==> config.mk <==
export PLATFORM = asap7
export DESIGN_NAME = ser_stream
export DESIGN_NICKNAME = d
export VERILOG_FILES = /design/src/rtl/ser_stream.sv
export SDC_FILE = /design/constraint.sdc
export NUM_CORES = 1
export LEC_CHECK = 0
export BUFFER_PORTS_ARGS = -buffer_cell BUFx3_ASAP7_75t_R
export CAP_MARGIN = 30
export CORE_MARGIN = 1.2
export CORE_UTILIZATION = 60
export CORNER = WC
export CTS_BUF_LIST = BUFx8_ASAP7_75t_R
export CTS_CLUSTER_DIAMETER = 25
export DETAILED_ROUTE_END_ITERATION = 10
export GPL_TIMING_DRIVEN = 0
export PLACE_DENSITY = 0.85
export SYNTH_ARGS = -nofsm -noshare
export SYNTH_HDL_FRONTEND = slang
export SYNTH_SLANG_ARGS = --single-unit
==> constraint.sdc <==
# times in ps, capacitances in fF
create_clock -name clk_i -period 1158 [get_ports clk_i]
set_clock_uncertainty 5 [all_clocks]
set_input_delay 57.9 -clock clk_i [delete_from_list [all_inputs] [get_ports clk_i]]
set_output_delay 57.9 -clock clk_i [all_outputs]
set_load 5 [all_outputs]
==> src/rtl/ser_stream.sv <==
// Parallel-to-serial streamer with valid/ready intake, a one-word holding buffer and a last-bit marker.
// Define SER_STREAM_PARITY_EN to append an even-parity bit after each word's data bits.
module ser_stream #(
    parameter int WIDTH   = 16,
    parameter int MOD_W   = $clog2(WIDTH),
    parameter int MIN_LEN = 3
) (
    input  logic             clk_i,
    input  logic             srst_i,
    input  logic [WIDTH-1:0] data_i,
    input  logic [MOD_W-1:0] data_mod_i,
    input  logic             lsb_first_i,
    input  logic             data_val_i,
    output logic             ready_o,
    output logic             ser_data_o,
    output logic             ser_data_val_o,
    output logic             ser_last_o,
    output logic             busy_o
);

    localparam int CW = $clog2(WIDTH + 1);

`ifdef SER_STREAM_PARITY_EN
    typedef enum logic [1:0] {ST_IDLE, ST_SHIFT, ST_PARITY} state_t;
`else
    typedef enum logic {ST_IDLE, ST_SHIFT} state_t;
`endif

    state_t           state_reg, state_next;
    logic [WIDTH-1:0] sh_reg, sh_next;
    logic             lsb_reg, lsb_next;
    logic [CW-1:0]    cnt_reg, cnt_next;
    logic             hold_valid_reg, hold_valid_next;
    logic [WIDTH-1:0] hold_data_reg, hold_data_next;
    logic [CW-1:0]    hold_len_reg, hold_len_next;
    logic             hold_lsb_reg, hold_lsb_next;
    logic             ser_data_reg, ser_data_next;
    logic             ser_val_reg, ser_val_next;
    logic             ser_last_reg, ser_last_next;
    logic             busy_reg, busy_next;
`ifdef SER_STREAM_PARITY_EN
    logic             par_reg, par_next;
`endif

    logic [CW-1:0]    in_len;
    logic             in_ok;
    logic             shifter_free;
    logic             do_load;
    logic [WIDTH-1:0] ld_data;
    logic [CW-1:0]    ld_len;
    logic             ld_lsb;
    logic             ld_bit;
    logic             nx_bit;

    assign ready_o        = !hold_valid_reg;
    assign ser_data_o     = ser_data_reg;
    assign ser_data_val_o = ser_val_reg;
    assign ser_last_o     = ser_last_reg;
    assign busy_o         = busy_reg;

    // Words with an out-of-range modifier or below the minimum length are swallowed here.
    assign in_len = (data_mod_i == '0) ? CW'(WIDTH) : CW'(data_mod_i);
    assign in_ok  = data_val_i && ready_o
                    && (int'(data_mod_i) <= WIDTH)
                    && (int'(in_len) >= MIN_LEN);

    // The shifter can take a new word while idle or while its final output cycle is on the line.
`ifdef SER_STREAM_PARITY_EN
    assign shifter_free = (state_reg == ST_IDLE) || (state_reg == ST_PARITY);
`else
    assign shifter_free = (state_reg == ST_IDLE)
                          || ((state_reg == ST_SHIFT) && (cnt_reg == '0));
`endif

    always_comb begin
        state_next      = state_reg;
        sh_next         = sh_reg;
        lsb_next        = lsb_reg;
        cnt_next        = cnt_reg;
        hold_valid_next = hold_valid_reg;
        hold_data_next  = hold_data_reg;
        hold_len_next   = hold_len_reg;
        hold_lsb_next   = hold_lsb_reg;
        ser_data_next   = 1'b0;
        ser_val_next    = 1'b0;
        ser_last_next   = 1'b0;
`ifdef SER_STREAM_PARITY_EN
        par_next        = par_reg;
`endif
        do_load         = 1'b0;
        ld_data         = hold_data_reg;
        ld_len          = hold_len_reg;
        ld_lsb          = hold_lsb_reg;

        // The buffered word always has priority so ordering is preserved.
        if (hold_valid_reg && shifter_free) begin
            do_load         = 1'b1;
            hold_valid_next = 1'b0;
        end else if (in_ok && shifter_free) begin
            do_load = 1'b1;
            ld_data = data_i;
            ld_len  = in_len;
            ld_lsb  = lsb_first_i;
        end else if (in_ok) begin
            hold_valid_next = 1'b1;
            hold_data_next  = data_i;
            hold_len_next   = in_len;
            hold_lsb_next   = lsb_first_i;
        end

        ld_bit = ld_lsb ? ld_data[0] : ld_data[WIDTH-1];
        nx_bit = lsb_reg ? sh_reg[0] : sh_reg[WIDTH-1];

        if (do_load) begin
            state_next    = ST_SHIFT;
            ser_val_next  = 1'b1;
            ser_data_next = ld_bit;
            sh_next       = ld_lsb ? (ld_data >> 1) : (ld_data << 1);
            lsb_next      = ld_lsb;
            cnt_next      = ld_len - CW'(1);
`ifdef SER_STREAM_PARITY_EN
            par_next      = ld_bit;
`else
            ser_last_next = (ld_len == CW'(1));
`endif
        end else begin
            case (state_reg)
                ST_SHIFT: begin
                    if (cnt_reg != '0) begin
                        ser_val_next  = 1'b1;
                        ser_data_next = nx_bit;
                        sh_next       = lsb_reg ? (sh_reg >> 1) : (sh_reg << 1);
                        cnt_next      = cnt_reg - CW'(1);
`ifdef SER_STREAM_PARITY_EN
                        par_next      = par_reg ^ nx_bit;
`else
                        ser_last_next = (cnt_reg == CW'(1));
`endif
                    end else begin
`ifdef SER_STREAM_PARITY_EN
                        state_next    = ST_PARITY;
                        ser_val_next  = 1'b1;
                        ser_data_next = par_reg;
                        ser_last_next = 1'b1;
`else
                        state_next    = ST_IDLE;
`endif
                    end
                end
                default: state_next = ST_IDLE;
            endcase
        end

        busy_next = (state_next != ST_IDLE) || hold_valid_next;
    end

    always_ff @(posedge clk_i) begin
        if (srst_i) begin
            state_reg      <= ST_IDLE;
            sh_reg         <= '0;
            lsb_reg        <= 1'b0;
            cnt_reg        <= '0;
            hold_valid_reg <= 1'b0;
            hold_data_reg  <= '0;
            hold_len_reg   <= '0;
            hold_lsb_reg   <= 1'b0;
            ser_data_reg   <= 1'b0;
            ser_val_reg    <= 1'b0;
            ser_last_reg   <= 1'b0;
            busy_reg       <= 1'b0;
`ifdef SER_STREAM_PARITY_EN
            par_reg        <= 1'b0;
`endif
        end else begin
            state_reg      <= state_next;
            sh_reg         <= sh_next;
            lsb_reg        <= lsb_next;
            cnt_reg        <= cnt_next;
            hold_valid_reg <= hold_valid_next;
            hold_data_reg  <= hold_data_next;
            hold_len_reg   <= hold_len_next;
            hold_lsb_reg   <= hold_lsb_next;
            ser_data_reg   <= ser_data_next;
            ser_val_reg    <= ser_val_next;
            ser_last_reg   <= ser_last_next;
            busy_reg       <= busy_next;
`ifdef SER_STREAM_PARITY_EN
            par_reg        <= par_next;
`endif
        end
    end

endmodule

# == After elaboration in Yosys (flattened, before gate mapping) ==
# Index checks and enable logic that the tools add are counted.
# Widths: inputs -> output; s select.
# totals
reg_bits,49
output_inout_bits,5
inputBits,24
wordCells,65
# classes
bitwise,3
addsub,2
magnitude_cmp,1
reduce_logical,15
n_mux,31
n_eq_ne,2
# ops
cell,count
$mux 16,7
$mux 5,6
$mux 1,18
$eq 5x1->1 const B,2
$sub 5x1->5 const B,2
$ge 5x2->1 const B,1
$logic_and 1x1->1,5
$logic_not 5->1,1
$reduce_bool 5->1,1
$logic_not 4->1,1
$reduce_bool 2->1,2
$not 1->1,3
$reduce_and 3->1,1
$logic_or 1x1->1,2
$reduce_and 2->1,1
$logic_not 1->1,1

# == Longest topological paths before layout ==
# Gate-level depths: netlist (run 1).
# logic_depth
ltp_word,9
ltp_mapped,7
depth_no_buf,5

# == Worst setup path before layout (run 1) ==
# Ideal clock, no wire load.
# synth_timing
kind,register to register
startpoint,register hold_valid_reg
endpoint,register sh_reg[0]
required_time_ps,1145.1
path_stages_with_launch,8
setup_ps,7.9
path_slack_ps,711.5
arrival_ps,433.6
path_buffers,2
path_cell_list,DFFHQNx1 AND2x2 OA221x2 BUFx6f OR2x2 OA211x2 OA211x2 BUFx6f
# synth_between
elab_chain_len,8
word_cells_on_any_way,16
classes_between,mux: 8; reduce/logical: 8
# synth_rtl
element,line_no,source
start: declaration,33,"logic hold_valid_reg, hold_valid_next;"
start signal: assignment,179,hold_valid_reg <= hold_valid_next;
$logic_not 1->1,55,assign ready_o = !hold_valid_reg;
$logic_and 1x1->1,63,assign in_ok = data_val_i && ready_o
$logic_and 1x1->1,65,&& (int'(in_len) >= MIN_LEN);
$logic_and 1x1->1,99,end else if (in_ok && shifter_free) begin
$mux 16 or $mux 1 (tied branches),99,
$mux 16 or $mux 1 (tied branches),96,if (hold_valid_reg && shifter_free) begin
$mux 16 or $reduce_bool 2->1 (tied branches),n/a,
$mux 16 or $reduce_and 2->1 (tied branches),n/a,
end signal: assignment,176,sh_reg <= sh_next;
end: declaration,30,"logic [WIDTH-1:0] sh_reg, sh_next;"
# Parallel ways exist; a longest one is shown, timed or not.
# A chain may end at the register's enable or synchronous reset.

# == Final worst setup path (run 1) ==
# layout_timing
startpoint,register cnt_reg[3]
endpoint,register hold_data_reg[6]
# layout_between
elab_chain_len,6
word_cells_on_any_way,8
classes_between,bitwise: 2; reduce/logical: 6
# layout_rtl
element,line_no,source
start: declaration,32,"logic [CW-1:0] cnt_reg, cnt_next;"
start signal: assignment,178,cnt_reg <= cnt_next;
$logic_not 5->1 (*),72,|| ((state_reg == ST_SHIFT) && (cnt_reg == '0));
$logic_and 1x1->1 (*),72,
$logic_or 1x1->1 (*),72,
"$logic_and 1x1->1, on equally long branches","99, 96",
$not 1->1 (no source line),n/a,
$reduce_and 3->1 (no source line) (*),n/a,
end signal: assignment,180,hold_data_reg <= hold_data_next;
end: declaration,34,"logic [WIDTH-1:0] hold_data_reg, hold_data_next;"
# Mark *: on every way between the ends. The rest lies on a longest branch, timed or not.

==> results of run 1 <==
worst max-delay path, stage by stage (launching register included):
cell,delay [ps]
DFFHQNx1,108
AND5x2,80
NOR2x1,37
NAND2x1,70
BUFx2,71
OA211x2,50
BUFx2,26
synthesized netlist by cell type, drive strengths merged:
library cell / number / area (µm²)
NAND2: 15 / 1.31
AO21: 45 / 3.94
AOI211: 3 / 0.525
OA31: 16 / 3.50
AND2: 6 / 0.525
AND4: 3 / 0.306
AO221: 2 / 0.292
AND5: 2 / 0.408
OA21: 16 / 1.63
NOR2: 17 / 1.49
OAI21: 2 / 0.233
XNOR2: 4 / 0.656
NOR3: 1 / 0.160
OR2: 21 / 1.84
OR3: 1 / 0.0875
AOI21: 17 / 1.98
BUF: 52 / 4.17
INV: 36 / 1.57
OA211: 60 / 7.00
AND3: 6 / 0.525
AO32: 1 / 0.117
OA221: 1 / 0.233
DFFHQN: 48 / 14.0
XOR2: 2 / 0.321
cell type report:
class	count	area, µm²
Multi-Input combinational cell	241	27.1
Inverter	36	1.57
Clock inverter	2	0.131
Tap cell	64	1.87
Buffer	52	4.17
Timing Repair Buffer	28	2.45
Fill cell	424	23.3
Clock buffer	6	1.05
Sequential cell	48	14.0
final timing paths:
path	depth (start not counted)	endpoint	start	slack, ps
max	6	hold_data_reg[6]$_SDFFE_PP0P_	cnt_reg[3]$_SDFFE_PP0P_	690
max reg2reg	6	hold_data_reg[6]$_SDFFE_PP0P_	cnt_reg[3]$_SDFFE_PP0P_	690
min	3	hold_valid_reg$_SDFF_PP0_	data_val_i	27
min reg2reg	1	hold_len_reg[4]$_SDFFE_PP0P_	hold_len_reg[4]$_SDFFE_PP0P_	90
per-stage QoR:
stage               total power [W]  instances  utilization (%)
detailed placement         0.000118        469             67.7
CTS                        0.000145        477             69.2
finish                     0.000145        477             69.2
global route               0.000149        477             69.2
floorplan                  0.000110        377                -
global placement           0.000118        469             67.7
power by group:
| part | internal [W] | switching (W) | leakage (nW) |
|---|---|---|---|
| combinational | 0.0000337 | 0.0000282 | 514 |
| clock | 0.0000143 | 0.0000127 | 21.6 |
| sequential | 0.0000493 | 0.00000590 | 129 |
logic make-up (layout without fill, tap and decap cells):
group                     after synthesis  count (layout)  share of synthesized area [%]
buffers and inverters                  88             124                           12.3
DFF                                    48              48                           29.9
AOI/OAI and AO/OA                     163             163                           41.5
and+or+nand+nor                        72              72                           14.2
xor gates and xnor gates                6               6                           2.09
placed cells by master, fill, tap and decap left out, types with 3 or more instances in the layout:
| cell | netlist | final |
|---|---|---|
| XNOR2x2 | 3 | 3 |
| AOI211x1 | 3 | 3 |
| OA211x2 | 60 | 60 |
| NAND2x1 | 15 | 15 |
| NOR2x1 | 17 | 17 |
| DFFHQNx1 | 48 | 48 |
| INVx1 | 36 | 37 |
| BUFx8 | 0 | 6 |
| AOI21x1 | 17 | 17 |
| AO21x1 | 45 | 45 |
| AND4x1 | 3 | 3 |
| AND2x2 | 6 | 6 |
| BUFx2 | 44 | 44 |
| BUFx6f | 4 | 4 |
| BUFx3 | 3 | 31 |
| OA21x2 | 16 | 16 |
| OA31x2 | 16 | 16 |
| OR2x2 | 21 | 21 |
| AND3x1 | 6 | 6 |
routing by layer:
metal	share of wire [%]	wire length, µm
M2	38	351
M3	47	434
M4	12	106
M5	2.6	24
M6	0	0
M7	0	0
==> impl_metrics.toml, run 1 <==
[clock_network]
clk_latency_ps = 70
cts_setup_buffers = 0
clockBufferDepth = 2
cts_root_buffer = "BUFx8"
cts_sinks = 48
cts.clk_slew.worst_paths_ps = 27
tritoncts = "done"
postCtsHoldBufs = 0
htree_levels = 2
cts_resized = 0
cts_buffers = 5

[yosys]
yosysSeqAreaShare_pct = 29.9
synth_cell_types = 29
syn-cell-area_um2 = 46.8
synth_seq_cells = 48
synth_fp_nets = 401
synthCells = 377
syn_avg_cell_area_um2 = 0.124
yosys_warnings = 1

[sta]
min_period_ps = 468
finalCritPeriodShare_pct = 40.5
tightestPinTransition_ps = 105
finalHoldViolations = 0
setup_ws_ps = 690
slew_violations = 0
holdWs_ps = 26.9
rsz0062_at_grt = "false"
relSlewSlack_pct = 67.2
fmax_ghz = 2.13
setup_violations = 0
tns_ps = 0

[global_routing]
grt-busiest-layer = "M2"
grt.total_usage_pct = 8.90
grtUsagem2_pct = 21.4
grt_overflow = 0
grt_util_m3_pct = 17.8
grt_first_pass_wirelength_mm = 1.47
grt_pass1_vias = 3189
grt_use_m4_pct = 1.93
grt_max_degree = 15

[placement]
gp_congestion = 0.579
port_buffers = 28
postPlaceCellArea_um2 = 51.1
dp_hpwl_um = 713
pre_cts_ws_ps = 696

[route]
vias = 3571
final_antenna_net_count = 0
wire_per_inst_um = 1.92
routed_wl_um = 916
via_per_inst = 7.49
firstDrtPassIters = 4
drt_iter0_markers = 72
drc = 0

[setup_path]
endpoint_kind = "flip-flop"
cp_data_required_time_ps = 1206
cp-start-kind = "flip-flop"
path_max_fanout = 10
cp.arrival_ps = 517
critPathKind = "reg2reg"

[floorplanning]
fp-row-count = 32
die_w_um = 11.2
fp.dieArea_um2 = 126
die_y_um = 11.2
start_util_pct = 61.9
core_um2 = 75.6
ioPinCount = 29

[pwr]
irDropWorstVdd_mv = 0.888
p_leak_nw = 665
p_per_area_mw_per_mm2 = 2770

[finish]
drive_gt1_share_pct = 51.6
fin_area_um2 = 52.3
final_nets = 436
n_antenna_cell = 0
area_delta_synth_final_pct = 11.7

[min_path]
hold_path.class = "in2reg"

[status]
outcome = "finished, final reports clean"

[job]
cap_violations = 0
Power figures use the tool's default switching activity.
==> inputs of run 2 (changes only) <==
--- a/config.mk
+++ b/config.mk
@@ -5,16 +5,17 @@
 export SDC_FILE = /design/constraint.sdc
 export NUM_CORES = 1
 export LEC_CHECK = 0
+export ABC_AREA = 1
 export BUFFER_PORTS_ARGS = -buffer_cell BUFx3_ASAP7_75t_R
 export CAP_MARGIN = 30
 export CORE_MARGIN = 1.2
-export CORE_UTILIZATION = 60
+export CORE_UTILIZATION = 56
 export CORNER = WC
 export CTS_BUF_LIST = BUFx8_ASAP7_75t_R
 export CTS_CLUSTER_DIAMETER = 25
 export DETAILED_ROUTE_END_ITERATION = 10
 export GPL_TIMING_DRIVEN = 0
-export PLACE_DENSITY = 0.85
+export PLACE_DENSITY = 0.83
 export SYNTH_ARGS = -nofsm -noshare
 export SYNTH_HDL_FRONTEND = slang
 export SYNTH_SLANG_ARGS = --single-unit
==> constraint.sdc (replaced) <==
# times in ps, capacitances in fF
create_clock -name clk_i -period 390 [get_ports clk_i]
set_clock_uncertainty 5 [all_clocks]
set_input_delay 19.5 -clock clk_i [delete_from_list [all_inputs] [get_ports clk_i]]
set_output_delay 19.5 -clock clk_i [all_outputs]
set_load 5 [all_outputs]
==> impl_metrics.toml, run 2 <==
[pwr]
pwr-share-comb_pct = 54.9
p_sw_share_pct = 37.3
cellInternalPower_w = 0.000351
p_leak_nw = 745
share_seq_of_total_power_pct = 31.9
irDropWorstVdd_mv = 3.22
p_clk_share_pct = 13.2
p_switching_w = 0.000210
p_per_area_mw_per_mm2 = 10100

[sta]
setup_violations = 46
tightestPinTransition_ps = 83.1
rsz0062_at_grt = "true"
slew_violations = 0
holdWs_ps = 14.7
relSlewSlack_pct = 74.0
setup_ws_ps = -71.1
min_period_ps = 461
tns_ps = -2716
finalHoldViolations = 0
fmax_ghz = 2.17
finalCritPeriodShare_pct = 118

[finish]
area_delta_synth_final_pct = 22.2
final_nets = 480
n_antenna_cell = 0
mostFrequentLayoutCells = "AO21x1, BUFx2, DFFHQNx1"
postLayoutCoreUtil_pct = 71.8
fillCellCount = 360
stdcell_count = 521
fin_area_um2 = 55.6
layout_commonest_cell = "AO21x1"
drive_gt1_share_pct = 43.5

[yosys]
synth_cell_types = 28
syn-cell-area_um2 = 45.5
synthArstFlopShare_pct = 0
synth_common_cells = "AO21x1, DFFHQNx1, BUFx2"
synthFlopType = "DFFHQNx1"
synth.most_common_cell = "AO21x1"
yosysSeqAreaShare_pct = 30.8
synth_top_area_share_pct = 30.8
synth_fp_nets = 405
syn_avg_cell_area_um2 = 0.119
yosys_warnings = 1
synthCells = 381
synth_top_area_cell = "DFFHQNx1"
synth_seq_cells = 48
synth.area.top_cells = "DFFHQNx1, AO21x1, OAI21x1"

[min_path]
hp-start = "data_i[2]"
holdPathEnd = "sh_reg[3]$_SDFFE_PP0P_"
hold_path.class = "in2reg"
holdPathStages = 4

[clock_network]
htree_levels = 2
clockBufferDepth = 2
cts_buffers = 5
clk_latency_ps = 70
tritoncts = "done"
cts.clk_slew.worst_paths_ps = 28
cts_sinks = 48
cts_root_buffer = "BUFx8"

[setup_path]
cp-start-kind = "flip-flop"
crit_start = "cnt_reg[2]$_SDFFE_PP0P_"
reg2reg_depth = 12
r2r-end = "hold_data_reg[8]$_SDFFE_PP0P_"
endpoint_kind = "flip-flop"
r2r_slack_ps = -71
cp_data_required_time_ps = 452
cp.arrival_ps = 523
path_max_fanout = 10
critPathKind = "reg2reg"
rr_startpoint = "cnt_reg[2]$_SDFFE_PP0P_"

[placement]
gp_congestion = 0.601
port_buffers = 28
postPlaceCellArea_um2 = 50.0
dp_hpwl_um = 677
dp_cells = 473

[floorplanning]
fp.dieArea_um2 = 130
core_um2 = 77.4
die_w_um = 11.4
die_y_um = 11.4
ioPinCount = 29
start_util_pct = 58.7
fp-row-count = 32

[route]
via_per_inst = 6.84
drc = 0
wire_per_inst_um = 1.86
vias = 3565
firstDrtPassIters = 4
drt_iter0_markers = 51
routed_wl_um = 969
final_antenna_net_count = 0

[global_routing]
grt_pass1_vias = 3307
grt_first_pass_wirelength_mm = 1.60
grt.total_usage_pct = 9.06
grt_max_degree = 15
grt_overflow = 0

[status]
violations = "negative setup slack"
outcome = "complete, but fails checks"

[job]
cap_violations = 0
[run 2: changes by cell type after synthesis, sizes merged, moves of 7 or more]
cell	change
OR2	-21
AO21	+9
AND2	+16
AOI22	+7
NOR2	+20
OA31	-16
BUF	-12
OAI21	+26
OA211	-42
OA21	+8
NAND2	+12
AOI21	+7
[run 2: metal layers]
metal / wire, µm / vias up / track usage [%]
M7: 0 / - / 0
M1: - / 1419 / -
M4: 101 / 24 / 1.94
M5: 21 / 0 / 1.95
M2: 360 / 1900 / 21.2
M6: 0 / 0 / 0
M3: 485 / 222 / 18.6
[run 2: per-stage QoR]
step	power (W)	worst slack [ps]
floorplan	0.000405	-126
global placement	0.000435	-179
detailed placement	0.000438	-180
CTS	0.000547	-72.7
global route	0.000579	-88.1
finish	0.000562	-71.1
[run 2: kinds of logic after synthesis]
family / after synthesis / synth area share, %
AND/OR/NAND/NOR: 98 / 20.0
AO/OA/AOI/OAI: 157 / 36.8
XOR/XNOR: 7 / 2.50
buffers and inverters: 71 / 9.94
flip-flops: 48 / 30.8
[run 2: worst max path at each step]
| stage | to | slack (ps) |
|---|---|---|
| finish | hold_data_reg[8]$_SDFFE_PP0P_ | -71 |
| global route | sh_reg[9]$_SDFFE_PP0P_ | -88 |
| CTS | sh_reg[5]$_SDFFE_PP0P_ | -73 |
| detailed placement | sh_reg[9]$_SDFFE_PP0P_ | -180 |
| global placement | sh_reg[9]$_SDFFE_PP0P_ | -179 |
| floorplan | sh_reg[9]$_SDFFE_PP0P_ | -126 |
[run 2: timing repair]
action	CTS	global route
gates resized for setup	35	11
setup buffers	25	7
pin swaps	14	11
hold buffers	4	0
cloned	4	0
endpoints found under the setup margin	48	46
hold endpoints to repair	4	0
[run 2: power by group through the flow]
stage	combinational, W	sequential (W)	clock [W]
2_1_floorplan	0.000221	0.000183	0
3_3_place_gp	0.000250	0.000185	0
3_5_place_dp	0.000253	0.000185	0
4_1_cts	0.000294	0.000179	0.0000741
5_1_grt	0.000321	0.000181	0.0000776
6_report	0.000309	0.000179	0.0000741
[run 2: cell type report]
type                    instances  area [µm²]  area share (%)
multi-input cells             263        27.4            49.2
repair buffers                 67        5.88            10.6
inverters                      31        1.52            2.73
well taps                      64        1.87            3.36
clock buffers                   5       0.875            1.57
clock inverters                 3       0.175           0.315
plain buffers                  40        3.92            7.05
flip-flops and latches         48        14.0            25.2
[run 2: worst max-delay path: stages (launching register included)]
cell      delay (ps)
DFFHQNx1          86
NAND2x1           36
NOR2x1            30
AOI21x1           24
BUFx6f            37
BUFx2             31
BUFx6f            22
AND2x4            31
INVx5             18
BUFx12f           30
BUFx12f           27
OA211x2           48
BUFx2             30
==> inputs of run 3 (changes only) <==
--- a/config.mk
+++ b/config.mk
@@ -5,7 +5,7 @@
 export SDC_FILE = /design/constraint.sdc
 export NUM_CORES = 1
 export LEC_CHECK = 0
-export ABC_AREA = 1
+export ABC_AREA = 0
 export BUFFER_PORTS_ARGS = -buffer_cell BUFx3_ASAP7_75t_R
 export CAP_MARGIN = 30
 export CORE_MARGIN = 1.2
==> impl_metrics.toml, run 3 (synthesis gave the netlist of run 1 again) <==
[finish]
layout_commonest_cell = "OA211x2"
area_delta_synth_final_pct = 19.6
mostFrequentLayoutCells = "OA211x2, DFFHQNx1, AO21x1"
fin_area_um2 = 56.0
n_antenna_cell = 0
final_nets = 455
drive_gt1_share_pct = 54.6

[sta]
finalCritPeriodShare_pct = 107
setup_ws_ps = -28.3
relSlewSlack_pct = 65.0
tightestPinTransition_ps = 112
holdWs_ps = 1.34
rsz0062_at_grt = "true"
slew_violations = 0
finalHoldViolations = 0
fmax_ghz = 2.39
min_period_ps = 418
setup_violations = 23

[floorplanning]
start_util_pct = 57.9
ioPinCount = 29
die_y_um = 11.5
fp-row-count = 33
fp.dieArea_um2 = 133
core_um2 = 80.8
die_w_um = 11.5

[setup_path]
cp_data_required_time_ps = 450
r2r-end = "sh_reg[5]$_SDFFE_PP0P_"
endpoint_kind = "flip-flop"
reg2reg_depth = 7
path_max_fanout = 8
cp.arrival_ps = 478
critPathKind = "reg2reg"
cp-start-kind = "flip-flop"
rr_startpoint = "cnt_reg[4]$_SDFFE_PP0P_"
r2r_slack_ps = -28

[route]
drc = 0
via_per_inst = 7.08
final_antenna_net_count = 0
wire_per_inst_um = 1.98
vias = 3525
firstDrtPassIters = 6
routed_wl_um = 984
drt_iter0_markers = 94

[global_routing]
grt_overflow = 0
grt_use_m4_pct = 1.58
grt_max_degree = 15
grt-busiest-layer = "M2"
grt_pass1_vias = 3131
grt.total_usage_pct = 8.67
grt_util_m3_pct = 17.5
grt_first_pass_wirelength_mm = 1.53
grtUsagem2_pct = 20.8

[clock_network]
clockBufferDepth = 2
htree_levels = 2
cts.clk_slew.worst_paths_ps = 26
clk_latency_ps = 70
cts_sinks = 48
cts_buffers = 5
cts_root_buffer = "BUFx8"
tritoncts = "done"

[placement]
postPlaceCellArea_um2 = 51.9
port_buffers = 28
gp_congestion = 0.587
pre_cts_ws_ps = -71.3
dp_hpwl_um = 715

[pwr]
p_leak_nw = 744
irDropWorstVdd_mv = 2.71
p_per_area_mw_per_mm2 = 8150
p_total_w = 0.000456

[min_path]
hold_path.class = "in2reg"
holdPathEnd = "hold_len_reg[1]$_SDFFE_PP0P_"
hp-start = "data_mod_i[1]"
holdPathStages = 2

[job]
cap_violations = 0

[status]
outcome = "complete, but fails checks"
violations = "negative setup slack"
==> run 3: routing by layer <==
| layer | share of wire, % | wire, µm |
|---|---|---|
| M7 | 0 | 0 |
| M6 | 0 | 0 |
| M5 | 2.7 | 27 |
| M4 | 11 | 107 |
| M3 | 48 | 476 |
| M2 | 38 | 373 |
==> run 3: what timing repair did <==
item | 4_1_cts | 5_1_grt
gates resized for setup | 26 | 6
gates cloned | 4 | 1
setup buffers | 16 | 1
pin swaps | 25 | 9
hold buffers | 3 | 4
endpoints found under the hold margin | 3 | 4
setup endpoints to repair | 47 | 42
==> run 3: worst max-delay path by stage <==
stage,startpoint,endpoint
floorplan,hold_valid_reg$_SDFF_PP0_,sh_reg[0]$_SDFFE_PP0P_
global placement,cnt_reg[3]$_SDFFE_PP0P_,ser_last_o$_SDFF_PP0_
detailed placement,cnt_reg[3]$_SDFFE_PP0P_,ser_last_o$_SDFF_PP0_
CTS,cnt_reg[3]$_SDFFE_PP0P_,sh_reg[5]$_SDFFE_PP0P_
global route,cnt_reg[4]$_SDFFE_PP0P_,cnt_reg[0]$_SDFFE_PP0P_
finish,cnt_reg[4]$_SDFFE_PP0P_,sh_reg[5]$_SDFFE_PP0P_
==> run 3: worst max-delay path: stages, from the launching register on <==
cell and delay, ps:
DFFHQNx1 88, AND5x2 63, OA221x2 65, BUFx6f 33, BUFx12f 26, OR2x2 35
OA211x2 57, OA31x2 39
==> run 3: cell type report <==
cell class	instances	area, µm²
Tap cell	66	1.92
Timing Repair Buffer	56	5.39
Fill cell	415	24.9
Clock inverter	3	0.160
Sequential cell	48	14.0
Multi-Input combinational cell	241	27.6
Clock buffer	5	0.875
Buffer	43	4.46
Inverter	36	1.57
==> run 3: per-stage QoR <==
| step | utilization, % | std cells | setup TNS (ps) |
|---|---|---|---|
| 6_report | 69.2 | 498 | -479 |
| 5_1_grt | 69.2 | 498 | -619 |
| 4_1_cts | 69.0 | 498 | -339 |
| 3_5_place_dp | 64.2 | 471 | -1957 |
| 3_3_place_gp | 64.2 | 471 | -1812 |
| 2_1_floorplan | - | 377 | -730 |
==> run 3: power by group <==
part	internal [W]	total (W)	switching [W]	leakage (nW)
Sequential	0.000146	0.000161	0.0000143	130
Clock	0.0000358	0.0000735	0.0000376	18.3
Combinational	0.000126	0.000222	0.0000956	596
